**src/rtl/fetch_sequencer_pkg.sv**
```systemverilog
// -----------------------------------------------------------------------------
// fetch_sequencer_pkg
// Shared definitions for the fetch sequencer: the FSM state encoding (3 bits),
// the PC width, the instruction width and the watchdog limit.
// The watchdog constants are used only when FETCH_SEQ_WATCHDOG_EN is defined.
// -----------------------------------------------------------------------------
package fetch_sequencer_pkg;

   localparam int PC_W    = 5;
   localparam int INSTR_W = 9;
   localparam int WDOG_W  = 4;

   localparam logic [WDOG_W-1:0] WDOG_LIMIT = 4'd15;

   typedef enum logic [2:0] {
      IDLE  = 3'd0,
      ADDR  = 3'd1,
      WAIT  = 3'd2,
      LATCH = 3'd3,
      ISSUE = 3'd4,
      EXEC  = 3'd5,
      ERROR = 3'd6
   } state_t;

endpackage

```
**src/rtl/fetch_sequencer_pc_counter.sv**
```systemverilog
// -----------------------------------------------------------------------------
// fetch_sequencer_pc_counter
// Program counter register: synchronous clear (has priority), increment
// enable, wraps modulo 2**PC_W.
// Ports:
//   clock  in   system clock
//   clear  in   synchronous clear to 0
//   inc    in   increment enable
//   pc     out  current program counter
// -----------------------------------------------------------------------------
module fetch_sequencer_pc_counter
   import fetch_sequencer_pkg::*;
(
   input  logic            clock,
   input  logic            clear,
   input  logic            inc,
   output logic [PC_W-1:0] pc
);

   always_ff @(posedge clock) begin
      if (clear) begin
         pc <= '0;
      end else if (inc) begin
         pc <= pc + 1'b1;
      end
   end

endmodule

```
**src/rtl/fetch_sequencer.sv**
```systemverilog
// -----------------------------------------------------------------------------
// fetch_sequencer
// Fetches instruction words from a synchronous ROM (1-cycle read latency),
// latches each word, issues it to the processor with a one-cycle run pulse
// and waits for the processor's done strobe before fetching the next word.
// Execution stops after last_addr (PC wraps to 0) or after a halt request.
//
// Optional feature: define FETCH_SEQ_WATCHDOG_EN to add a 4-bit watchdog
// that moves the FSM to ERROR when EXEC lasts 15 cycles without done.
//
// Handshake: run is a single-cycle issue pulse; the instruction on instr is
// stable from that cycle until the next LATCH. done is only honoured in EXEC.
//
// Ports:
//   clock      in   system clock
//   reset      in   synchronous active-high reset
//   start      in   level, begins execution from current PC when in IDLE
//   halt       in   level, stop after the in-flight instruction retires
//   last_addr  in   address of the final program word
//   mem_data   in   ROM read data
//   done       in   processor instruction-complete strobe
//   mem_addr   out  ROM read address (= PC)
//   instr      out  latched instruction
//   run        out  one-cycle issue pulse
//   busy       out  high in every state except IDLE and ERROR
//   error      out  high in ERROR
//   retired    out  retired instruction count (wraps)
//   state_dbg  out  current FSM state
// -----------------------------------------------------------------------------
module fetch_sequencer
   import fetch_sequencer_pkg::*;
(
   input  logic               clock,
   input  logic               reset,
   input  logic               start,
   input  logic               halt,
   input  logic [PC_W-1:0]    last_addr,
   input  logic [INSTR_W-1:0] mem_data,
   input  logic               done,
   output logic [PC_W-1:0]    mem_addr,
   output logic [INSTR_W-1:0] instr,
   output logic               run,
   output logic               busy,
   output logic               error,
   output logic [7:0]         retired,
   output logic [2:0]         state_dbg
);

   state_t          state;
   logic [PC_W-1:0] pc;
   logic            retire;
   logic            pc_clear;
   logic            pc_inc;

   // Retirement happens only in EXEC; reset overrides everything.
   assign retire   = (state == EXEC) && done && !reset;
   assign pc_clear = reset || (retire && (pc == last_addr));
   assign pc_inc   = retire && (pc != last_addr);

   fetch_sequencer_pc_counter pc_counter (
      .clock (clock),
      .clear (pc_clear),
      .inc   (pc_inc),
      .pc    (pc)
   );

   assign mem_addr  = pc;
   assign state_dbg = state;

`ifdef FETCH_SEQ_WATCHDOG_EN
   logic [WDOG_W-1:0] wdog;
`else
   assign error = 1'b0;
`endif

   always_ff @(posedge clock) begin
      if (reset) begin
         state   <= IDLE;
         instr   <= '0;
         run     <= 1'b0;
         busy    <= 1'b0;
         retired <= '0;
`ifdef FETCH_SEQ_WATCHDOG_EN
         error   <= 1'b0;
         wdog    <= '0;
`endif
      end else begin
         run <= 1'b0;
         case (state)
            IDLE: begin
               if (start && !halt) begin
                  state <= ADDR;
                  busy  <= 1'b1;
               end
            end
            ADDR:  state <= WAIT;
            WAIT:  state <= LATCH;
            LATCH: begin
               instr <= mem_data;
               state <= ISSUE;
               run   <= 1'b1;   // registered so it is high exactly in ISSUE
            end
            ISSUE: begin
               state <= EXEC;
`ifdef FETCH_SEQ_WATCHDOG_EN
               wdog  <= '0;
`endif
            end
            EXEC: begin
               if (done) begin
                  retired <= retired + 8'd1;
                  // Wrap at last_addr wins over halt; both return to IDLE.
                  if ((pc == last_addr) || halt) begin
                     state <= IDLE;
                     busy  <= 1'b0;
                  end else begin
                     state <= ADDR;
                  end
               end
`ifdef FETCH_SEQ_WATCHDOG_EN
               // The 15th EXEC cycle without done moves to ERROR.
               else if (wdog == WDOG_LIMIT - 4'd1) begin
                  state <= ERROR;
                  busy  <= 1'b0;
                  error <= 1'b1;
                  wdog  <= WDOG_LIMIT;
               end else begin
                  wdog <= wdog + 4'd1;
               end
`endif
            end
            ERROR: state <= ERROR;   // only reset leaves ERROR
            default: begin
               state <= IDLE;
               busy  <= 1'b0;
            end
         endcase
      end
   end

endmodule

```
**config.mk**
```make
export PLATFORM = asap7
export DESIGN_NAME = fetch_sequencer
export DESIGN_NICKNAME = d
export VERILOG_FILES = /design/src/rtl/fetch_sequencer_pkg.sv /design/src/rtl/fetch_sequencer_pc_counter.sv /design/src/rtl/fetch_sequencer.sv
export SDC_FILE = /design/constraint.sdc
export NUM_CORES = 1
export LEC_CHECK = 0
export ABC_AREA = 1
export BUFFER_PORTS_ARGS = -buffer_cell BUFx2_ASAP7_75t_R
export CAP_MARGIN = 10
export CORE_UTILIZATION = 49
export CORNER = WC
export CTS_BUF_LIST = BUFx8_ASAP7_75t_R
export CTS_CLUSTER_SIZE = 12
export DETAILED_ROUTE_END_ITERATION = 16
export PLACE_DENSITY = 0.81
export REMOVE_ABC_BUFFERS = 1
export SKIP_LAST_GASP = 1
export SLEW_MARGIN = 20
export SYNTH_ARGS = -nofsm -noshare
export SYNTH_HDL_FRONTEND = slang
export SYNTH_SLANG_ARGS = --single-unit
```
**constraint.sdc**
```tcl
# times in ps, capacitances in fF
create_clock -name clock -period 320 [get_ports clock]
set_input_delay 64 -clock clock [delete_from_list [all_inputs] [get_ports clock]]
set_output_delay 64 -clock clock [all_outputs]
set_load 0.5 [all_outputs]
```
# [Yosys cells after proc, flatten, opt, wreduce, memory -nomap -nowiden]
# Cells that the tools add are included.
# Widths: inputs -> output; s select.
[word_totals] ff_bits=27 in_bits=19 out_inout_bits=28 word_cells=43
[op_classes] n_addsub=2 eq_ne=11 n_mux=9 bitwise=1 reduce_logical=14
[ops] op="$pmux 3 s7" count=1
[ops] op="$eq 3x3->1 const B" count=3
[ops] op="$add 8x1->8 const B" count=1
[ops] op="$eq 3x2->1 const B" count=2
[ops] op="$mux 3" count=2
[ops] op="$add 5x1->5 const B" count=1
[ops] op="$eq 5x5->1" count=1
[ops] op="$logic_and 1x1->1" count=5
[ops] op="$mux 1" count=5
[ops] op="$ne 5x5->1" count=1
[ops] op="$reduce_or 5->1" count=1
[ops] op="$ne 2x2->1 const B" count=2
[ops] op="$reduce_and 2->1" count=2
[ops] op="$reduce_and 4->1" count=1
[ops] op="$eq 3x1->1 const B" count=1
[ops] op="$logic_not 3->1" count=1
[ops] op="$pmux 1 s3" count=1
[ops] op="$logic_not 1->1" count=2
[ops] op="$logic_or 1x1->1" count=2
[ops] op="$ne 2x1->1 const B" count=1
[ops] op="$not 1->1" count=1

# [Longest topological paths before layout]
# Gate-level depths: netlist (run 1).
[depth] depth_word=5 ltp_mapped=7

# [Hierarchy]
# A second synthesis (run 1) with hierarchy kept.
[hier_totals] hier_cells=180 hier_area_um2=21.855
[by_module_without_submodules] module="fetch_sequencer" instances=1 cells_per_inst=151 area_per_inst_um2=18.050 seq_area_each_um2=6.415
[by_module_without_submodules] module="fetch_sequencer_pc_counter" instances=1 cells_per_inst=29 area_per_inst_um2=3.805 seq_area_each_um2=1.458

# [Worst setup path before layout (run 1)]
# OpenSTA, ideal clock, no wires.
[synth_path] kind="reg2reg" from="register pc_counter.pc[0]" to="register pc_counter.pc[0]" arrival_ps=315.2 t_required_ps=290.1 slack_ps=-25.0 path_stages_with_launch=7 path_buffers=0 cell_sequence="DFFHQNx1 XNOR2x2 NOR2x1 AOI21x1 INVx3 NAND2x1 AOI21x1"
[synth_between] elab_chain_cells=3 word_cells_on_any_way=6
[synth_rtl] element="start, declared" line="fetch_sequencer_pc_counter.sv:17" source="output logic [PC_W-1:0] pc"
[synth_rtl] element="start signal, assigned" line="fetch_sequencer_pc_counter.sv:24" source="pc <= pc + 1'b1;"
[synth_rtl] element="branches (longest 3 deep; another with $add 5x1->5)"
# Several ways; the timed one is not identified.
# A chain may end at the register's enable or synchronous reset.

# [Worst setup path in the final report (run 1)]
[layout_path] from="register state[2] (netlist: state_dbg[2])" to="register pc_counter.pc[4]"
[layout_between] elab_chain_cells=5 word_cells_on_any_way=6
[layout_rtl] element="start, declared" line="fetch_sequencer.sv:49" source="state_t state;"
[layout_rtl] element="start signal, assigned" line="fetch_sequencer.sv:78" source="state <= IDLE;"
[layout_rtl] element="start signal, assigned" line="fetch_sequencer.sv:92" source="state <= ADDR;"
[layout_rtl] element="start signal, assigned" line="fetch_sequencer.sv:96" source="ADDR: state <= WAIT;"
[layout_rtl] element="$eq 3x3->1 *" line="fetch_sequencer.sv:56" source="assign retire = (state == EXEC) && done && !reset;"
[layout_rtl] element="$logic_and 1x1->1 * (2 in series)" line="fetch_sequencer.sv:56"
[layout_rtl] element="$logic_and 1x1->1" line="fetch_sequencer.sv:57" source="assign pc_clear = reset || (retire && (pc == last_addr));"
[layout_rtl] element="$logic_or 1x1->1" line="fetch_sequencer.sv:57"
# Every way passes the cells marked *; elsewhere a longest branch is shown, timed or not.

==> results of run 1 <==
==> stage by stage <==
stage | cell area, um2 | util, % | hold WS, ps | setup TNS, ps | setup slack, ps
5_1_grt | 29.0 | 67.4 | 43.5 | -182 | -23.6
3_5_place_dp | 27.4 | 63.6 | 89.1 | -11.4 | -1.58
2_1_floorplan | 20.7 | - | 55.3 | -156 | -26.9
3_3_place_gp | 27.4 | 63.6 | 87.7 | 0 | 1.48
6_report | 29.0 | 67.4 | 39.0 | -79.9 | -12.7
4_1_cts | 28.6 | 66.5 | 39.6 | -62.5 | -9.87
==> registers in the layout, summed over array words and instances (netlist names) <==
register / cells
instr: 9
pc_counter.pc: 5
retired: 8
run: 1
busy: 1
state_dbg: 3
==> layout make-up <==
class | count | area [um2] | share of cell area (%)
Clock buffer | 3 | 0.525 | 1.81
Clock inverter | 1 | 0.0875 | 0.302
Inverter | 36 | 1.72 | 5.93
Multi-Input combinational cell | 105 | 11.3 | 38.8
Sequential cell | 27 | 7.87 | 27.1
Tap cell | 48 | 1.40 | 4.83
Tie cell | 1 | 0.0437 | 0.151
Timing Repair Buffer | 80 | 6.09 | 21.0
==> synthesized netlist by cell type <==
master,n,area share (%)
INVx2,2,0.53
AOI211x1,1,0.80
AOI21x1,12,6.4
NAND2x1,21,8.4
AO21x1,6,2.4
OA21x2,3,1.4
AND4x1,2,0.93
OAI21x1,5,2.7
NOR2x2,1,0.67
NOR2x1,11,4.4
AND2x2,3,1.2
XNOR2x2,2,1.5
OA211x2,11,5.9
AND3x4,2,1.9
TIELOx1,1,0.20
INVx1,33,6.6
INVx3,1,0.33
AND3x1,4,1.6
OR3x1,12,4.8
DFFHQNx1,27,36
XOR2x2,7,5.1
OR4x1,1,0.47
BUFx3,3,1.2
BUFx2,12,4.0
NAND3x1,1,0.73
==> worst min-delay path: cells and delay by family <==
kind,cells,cell delay [ps]
buffers and inverters,1,24
AO/OA/AOI/OAI,1,13
AND/OR/NAND/NOR,1,26
==> kinds of logic after synthesis <==
logic type | synth area share (%)
compound gates | 19.5
flops | 36.0
simple gates | 25.0
other cells | 0.200
buf+inv | 12.7
xor+xnor | 6.60
==> timing repair <==
item | 4_1_cts | 5_1_grt
pin swaps | 1 | 3
resized for setup | 11 | 6
hold endpoints to repair | 0 | 0
setup buffers | 5 | 4
gates cloned | 0 | 0
setup endpoints to repair | 19 | 19
==> metal layers <==
layer	track usage [%]	vias to the layer above
M1	-	711
M2	14.9	863
M3	13.1	97
M4	1.78	26
M5	3.22	0
M6	0	0
M7	0	-
==> power groups by stage <==
stage               clock [uW]  sequential, uW  combinational [uW]
finish                    53.1            85.8                30.2
detailed placement           0            89.1                26.8
floorplan                    0            89.4                15.0
global route              55.4            85.8                31.6
CTS                       53.0            85.8                29.0
global placement             0            89.0                26.6
==> final timing paths <==
kind,slack (ps),depth (start not counted),end
worst max-delay path,-13,8,pc_counter.pc[4]
worst min-delay path,39,3,busy
worst max register to register,-13,8,pc_counter.pc[4]
worst min register to register,94,3,busy
==> flow_summary.json, run 1 <==
{
  "status": "complete, but fails checks",
  "violations": "negative setup slack",
  "grt_pass1_wl_um": 667,
  "syn_inst": 184,
  "maxCapViolCount": 0,
  "drive_above_1_share_pct": 48.2,
  "maxSlewHeadroom_pct": 68.0,
  "fillers": 242,
  "ys_types": 25,
  "h-tree-depth": 1,
  "crit_path_end_kind": "flip-flop",
  "p_comb_share_pct": 17.8,
  "cts_buffers": 3,
  "area_growth_syn_to_layout_pct": 32.5,
  "cpLargestDelayFamily": "simple AND/OR/NAND/NOR gates",
  "slew_violations": 0,
  "fin_crit_sh_pct": 104,
  "gr-total-overflow": 0,
  "std_cell_rows": 24,
  "cts-root-buf": "BUFx8",
  "slowest_stage": "DFFHQNx1",
  "drc": 0,
  "yosysWarnings": 1,
  "worstPathCellList": "BUFx3 > NOR2x2 > AND3x4 > NAND2x2 > AOI21x1 > BUFx3 > NAND2x1 > AOI21x1",
  "drt-pass1-iter-count": 4,
  "max_freq_mhz": 3010,
  "wirelength_m2_um": 155,
  "die_w_um": 8.68,
  "cts_tree": "built",
  "die-height_um": 8.68,
  "setup_viol": 8,
  "drt_iter0_markers": 9,
  "cp.required_ps": 367,
  "rsz0062_at_grt": "true",
  "critical_path_class": "reg2reg",
  "hold_viol_final": 0,
  "worst_pin_slew_ps": 102,
  "critPathLaunchType": "flip-flop",
  "worst-path-max-fanout": 4,
  "via_per_inst": 5.64,
  "clock_latency_ps": 67,
  "setup_ws_ps": -12.7,
  "power_uw": 169,
  "min_period_ps": 333,
  "synth_area_um2": 21.9,
  "dieArea_um2": 75.4,
  "grt_pass1_vias": 1643,
  "n_antenna_cell": 0,
  "place.gp.congestion": 0.492,
  "grtUsageTotal_pct": 6.75,
  "grt_max_degree": 20,
  "drtAntennaViolNets": 0,
  "ys_seq_area_share_pct": 36.0,
  "clock_path_buffers": 2,
  "powerDensity_nw_per_um2": 5830,
  "vias": 1697,
  "routed-wl-m3_um": 186,
  "layout_commonest_cell": "BUFx2",
  "hold_class": "in2reg",
  "final_cells": 301,
  "r2r_start": "state_dbg[2]",
  "dpl.hpwl_um": 315,
  "placed_cells": 288,
  "io_buffer_count": 45,
  "critical_path_buf_inv_count": 2,
  "p_int_uw": 127,
  "leakage_uw": 0.419,
  "ctsHoldBuffers": 0,
  "routed-wl-m4_um": 36,
  "cts_num_sinks": 27,
  "p_sw_share_pct": 24.8,
  "wl_per_cell_um": 1.33,
  "core_area_um2": 43.0,
  "fin_worst_skew_ps": 3.09,
  "dr.max_layer_used": "M5",
  "syn-mean-instance-area_um2": 0.119,
  "p_seq_share_pct": 50.7,
  "p_clk_share_pct": 31.4,
  "final_cell_mix": "BUFx2 (66), INVx1 (28), DFFHQNx1 (27)",
  "cpPeakStageDelay_ps": 86,
  "max-vdd-ir-drop_uv": 2270,
  "nNetsFinal": 273,
  "switching_power_uw": 41.9,
  "synth_seq_cells": 27,
  "cp-startpoint": "state_dbg[2]",
  "drt_wl_total_um": 400,
  "path_clk_slew_ps": 28,
  "start_util_pct": 50.8,
  "arrival_ps": 379,
  "pin_count": 47,
  "hold_start": "halt"
}
Note: power is estimated with default switching activity, not from simulation.
==> run 2: changes to the inputs <==
--- a/config.mk
+++ b/config.mk
@@ -14,6 +14,7 @@
 export CTS_CLUSTER_SIZE = 12
 export DETAILED_ROUTE_END_ITERATION = 16
 export PLACE_DENSITY = 0.81
+export RECOVER_POWER = 50
 export REMOVE_ABC_BUFFERS = 1
 export SKIP_LAST_GASP = 1
 export SLEW_MARGIN = 20
==> flow_summary.json, run 2 (synthesis results as in run 1) <==
{
  "violations": "negative setup slack",
  "max_freq_mhz": 3010,
  "pin_count": 47,
  "nNetsFinal": 273,
  "worst_pin_slew_ps": 103,
  "start_util_pct": 50.8,
  "drive_above_1_share_pct": 47.8,
  "cts_buffers": 3,
  "std_cell_rows": 24,
  "worstPathCellList": "BUFx3 > NOR2x2 > AND3x4 > NAND2x2 > AOI21x1 > BUFx3 > NAND2x1 > AOI21x1",
  "final_util_pct": 67.3,
  "h-tree-depth": 1,
  "dr.max_layer_used": "M5",
  "maxCapViolCount": 0,
  "grt_max_degree": 20,
  "max-vdd-ir-drop_uv": 2270,
  "drt_wl_total_um": 400,
  "area_growth_syn_to_layout_pct": 32.4,
  "rsz0062_at_grt": "true",
  "reg.largest.list": "instr x9, retired x8, pc_counter.pc x5",
  "drc": 0,
  "cts_tree": "built",
  "final_cell_mix": "BUFx2 (66), INVx1 (29), DFFHQNx1 (27)",
  "n_antenna_cell": 0,
  "via_per_inst": 5.64,
  "largest_reg_flops": 9,
  "die-height_um": 8.68,
  "drtAntennaViolNets": 0,
  "cts-root-buf": "BUFx8",
  "cpPeakStageDelay_ps": 86,
  "routed-wl-m4_um": 36,
  "leakage_uw": 0.418,
  "slew_violations": 0,
  "dpl.hpwl_um": 315,
  "crit_path_end_kind": "flip-flop",
  "critPathLaunchType": "flip-flop",
  "fin_crit_sh_pct": 104,
  "die_w_um": 8.68,
  "status": "complete, but fails checks",
  "dpl_worst_slack_ps": -1.58,
  "setup_viol": 8,
  "core_area_um2": 43.0,
  "fillers": 242,
  "slowest_stage": "DFFHQNx1",
  "powerDensity_nw_per_um2": 5830,
  "gr-total-overflow": 0,
  "drt-pass1-iter-count": 4,
  "hold_class": "in2reg",
  "cts_num_sinks": 27,
  "arrival_ps": 379,
  "cp.required_ps": 367,
  "dieArea_um2": 75.4,
  "drt_iter0_markers": 9,
  "routed-wl-m3_um": 186,
  "worst-path-max-fanout": 4,
  "grt_pass1_vias": 1643,
  "wl_per_cell_um": 1.33,
  "vias": 1697,
  "path_clk_slew_ps": 28,
  "regMostFlops": "instr",
  "setup_ws_ps": -12.7,
  "place.gp.congestion": 0.492,
  "io_buffer_count": 45,
  "fin_worst_skew_ps": 3.09,
  "grtUsageTotal_pct": 6.75,
  "grt_pass1_wl_um": 667,
  "layout_commonest_cell": "BUFx2",
  "min_period_ps": 333,
  "maxSlewHeadroom_pct": 67.9,
  "critical_path_class": "reg2reg",
  "clock_path_buffers": 2,
  "hold_viol_final": 0,
  "wirelength_m2_um": 155,
  "clock_latency_ps": 67
}
[run 2: changes by cell type in the layout (fill, tap and decap cells not counted)]
cell	previous run	this run
INVx1	28	29
INVx2	6	5
[run 2: cell type report]
type / count / area (um2) / area share, %
clock inverters: 1 / 0.0875 / 0.302
clock buffers: 3 / 0.525 / 1.81
multi-input cells: 105 / 11.3 / 38.8
tie cells: 1 / 0.0437 / 0.151
repair buffers: 80 / 6.09 / 21.0
flip-flops and latches: 27 / 7.87 / 27.2
well taps: 48 / 1.40 / 4.83
inverters: 36 / 1.71 / 5.89
[run 2: through the flow]
step	instances	TNS, ps	area (um2)	power (uW)	hold WS, ps
6_report	301	-79.9	29.0	169	39.0
5_1_grt	301	-189	29.0	173	43.5
4_1_cts	297	-62.5	28.6	168	39.6
3_5_place_dp	288	-11.4	27.4	116	89.1
3_3_place_gp	288	0	27.4	116	87.7
2_1_floorplan	169	-156	20.7	104	55.3
[run 2: per-layer routing]
metal  track usage, %  vias to the layer above
M6                  0                        0
M3               13.1                       97
M5               3.22                        0
M7                  0                        -
M1                  -                      711
M2               14.9                      863
M4               1.78                       26
[run 2: where the power goes]
group	total (uW)	switching [uW]	internal [uW]
Sequential	85.8	1.60	84.1
Combinational	30.1	13.5	16.2
Clock	53.1	26.7	26.4
Total	169	41.9	127
[run 2: worst paths after layout]
kind | slack (ps) | to | startpoint | cells after the start
setup / recovery | -13 | pc_counter.pc[4] | state_dbg[2] | 8
hold / removal | 39 | busy | halt | 3
setup reg to reg | -13 | pc_counter.pc[4] | state_dbg[2] | 8
hold reg to reg | 94 | busy | busy | 3
[run 2: what timing repair did]
item	4_1_cts	5_1_grt
setup buffers	5	4
endpoints found under the setup margin	19	19
pin swaps	1	3
gates resized for setup	11	6
hold buffers	0	0
[run 2: worst max-delay path: cells and delay by family, from the launching register on]
family / cells / cell delay [ps]
compound gates: 2 / 51
buf+inv: 2 / 80
flops: 1 / 86
simple gates: 4 / 95
==> run 3: changes to the inputs <==
--- a/config.mk
+++ b/config.mk
@@ -13,7 +13,7 @@
 export CTS_BUF_LIST = BUFx8_ASAP7_75t_R
 export CTS_CLUSTER_SIZE = 12
 export DETAILED_ROUTE_END_ITERATION = 16
-export PLACE_DENSITY = 0.81
+export PLACE_DENSITY_LB_ADDON = 0.15
 export RECOVER_POWER = 50
 export REMOVE_ABC_BUFFERS = 1
 export SKIP_LAST_GASP = 1
==> flow_summary.json, run 3 (synthesis results as in run 1) <==
{
  "p_int_uw": 128,
  "clock_path_buffers": 2,
  "h-tree-depth": 1,
  "fin_worst_skew_ps": 3.30,
  "p_seq_share_pct": 51.1,
  "die_w_um": 8.68,
  "drive_above_1_share_pct": 49.2,
  "slowest_stage": "DFFHQNx1",
  "gr-total-overflow": 0,
  "final_cell_mix": "BUFx2 (68), INVx1 (30), DFFHQNx1 (27)",
  "critical_path_buf_inv_count": 3,
  "path_clk_slew_ps": 28,
  "powerDensity_nw_per_um2": 5700,
  "worst_pin_slew_ps": 103,
  "slew_violations": 0,
  "cts-root-buf": "BUFx8",
  "wl_per_cell_um": 1.41,
  "max_freq_mhz": 3050,
  "cpLargestDelayFamily": "simple AND/OR/NAND/NOR gates",
  "switching_power_uw": 40.1,
  "arrival_ps": 371,
  "wirelength_m2_um": 150,
  "start_util_pct": 50.8,
  "cts_num_sinks": 27,
  "cpPeakStageDelay_ps": 83,
  "dpl-instance-area_um2": 27.2,
  "setup_viol": 8,
  "largest_reg_flops": 9,
  "critPathLaunchType": "flip-flop",
  "status": "complete, but fails checks",
  "hold_class": "in2reg",
  "violations": "negative setup slack",
  "drt_iter0_markers": 21,
  "nNetsFinal": 276,
  "min_period_ps": 328,
  "leakage_uw": 0.431,
  "pin_count": 47,
  "layout_commonest_cell": "BUFx2",
  "dieArea_um2": 75.4,
  "critical_path_class": "reg2reg",
  "regMostFlops": "instr",
  "placed_cells": 285,
  "worst-path-max-fanout": 4,
  "routed-wl-m3_um": 224,
  "die-height_um": 8.68,
  "p_sw_share_pct": 23.9,
  "grtUsageTotal_pct": 6.92,
  "fillers": 236,
  "worstPathCellList": "BUFx3 > NOR2x2 > AND3x4 > INVx3 > BUFx6f > OR3x1 > AOI211x1",
  "std_cell_rows": 24,
  "routed-wl-m4_um": 32,
  "drt-pass1-iter-count": 2,
  "max-vdd-ir-drop_uv": 2170,
  "place.gp.congestion": 0.502,
  "reg.largest.list": "instr x9, retired x8, pc_counter.pc x5",
  "fin_crit_sh_pct": 103,
  "drt_wl_total_um": 430,
  "final.setup.tns_ps": -47.7,
  "setup_ws_ps": -8.36,
  "final_area_um2": 29.5,
  "cp.required_ps": 363,
  "drc": 0,
  "cts_tree": "built",
  "p_clk_share_pct": 29.8,
  "rsz0062_at_grt": "true",
  "n_antenna_cell": 0,
  "hold_viol_final": 0,
  "maxSlewHeadroom_pct": 67.8,
  "vias": 1714,
  "grt_pass1_wl_um": 689,
  "p_comb_share_pct": 19.1,
  "via_per_inst": 5.64,
  "grt_max_degree": 20,
  "grt_pass1_vias": 1702,
  "area_growth_syn_to_layout_pct": 34.8,
  "maxCapViolCount": 0,
  "io_buffer_count": 45,
  "dpl.hpwl_um": 345,
  "drtAntennaViolNets": 0,
  "crit_path_end_kind": "flip-flop",
  "final_cells": 304,
  "clock_latency_ps": 66,
  "cts_buffers": 3,
  "core_area_um2": 43.0
}
-- run 3: cell types whose count changed in the layout (fill, tap and decap cells not counted) --
cell and delta:
BUFx3 -1, INVx2 -1, BUFx2 +2, NAND2x1 -3, INVx1 +1, BUFx6f +2, NAND2x2 +3
-- run 3: path summary, 6_finish.rpt --
check | start | end | slack [ps] | depth (start not counted)
max reg2reg | state_dbg[0] | retired[3] | -8 | 7
min reg2reg | busy | busy | 97 | 3
max | state_dbg[0] | retired[3] | -8 | 7
min | halt | busy | 44 | 3
-- run 3: power by group through the flow --
stage | clock (uW) | sequential (uW) | combinational (uW)
2_1_floorplan | 0 | 89.4 | 15.0
3_5_place_dp | 0 | 89.2 | 26.9
6_report | 50.1 | 85.8 | 32.2
5_1_grt | 52.2 | 86.0 | 33.7
3_3_place_gp | 0 | 89.2 | 26.3
4_1_cts | 50.3 | 85.9 | 30.7
-- run 3: metrics by stage --
| step | setup WS (ps) | util, % | total power, uW | hold slack [ps] |
|---|---|---|---|---|
| after floorplan | -26.9 | - | 104 | 55.3 |
| after global placement | -3.17 | 63.2 | 116 | 87.2 |
| after detailed placement | -5.50 | 63.2 | 116 | 90.7 |
| after CTS | -12.8 | 66.5 | 167 | 44.7 |
| after global routing | -19.5 | 68.5 | 172 | 45.9 |
| final | -8.36 | 68.5 | 168 | 44.3 |
-- run 3: metal layers --
layer	vias up	part of all wire [%]	global-route usage (%)
M4	29	7.4	2.16
M6	0	0	0
M7	-	0	0
M5	0	5.1	2.94
M3	84	52	15.7
M2	884	35	12.6
M1	717	-	-
-- run 3: cell type report --
cell class	instances	area (um2)	share of cell area [%]
clock buffers	3	0.525	1.78
clock inverters	1	0.0583	0.198
inverters	36	1.72	5.83
multi-input cells	105	11.4	38.8
flip-flops and latches	27	7.87	26.7
well taps	48	1.40	4.75
tie cells	1	0.0437	0.148
repair buffers	83	6.44	21.8
-- run 3: repair_timing --
item	4_1_cts	5_1_grt
pin swaps	1	6
setup buffers	8	7
gates resized for setup	10	13
endpoints found under the setup margin	19	16
hold buffers	0	0
-- run 3: worst min-delay path, stage by stage --
cell     delay, ps
BUFx2           24
OR4x1           28
AOI21x1         14
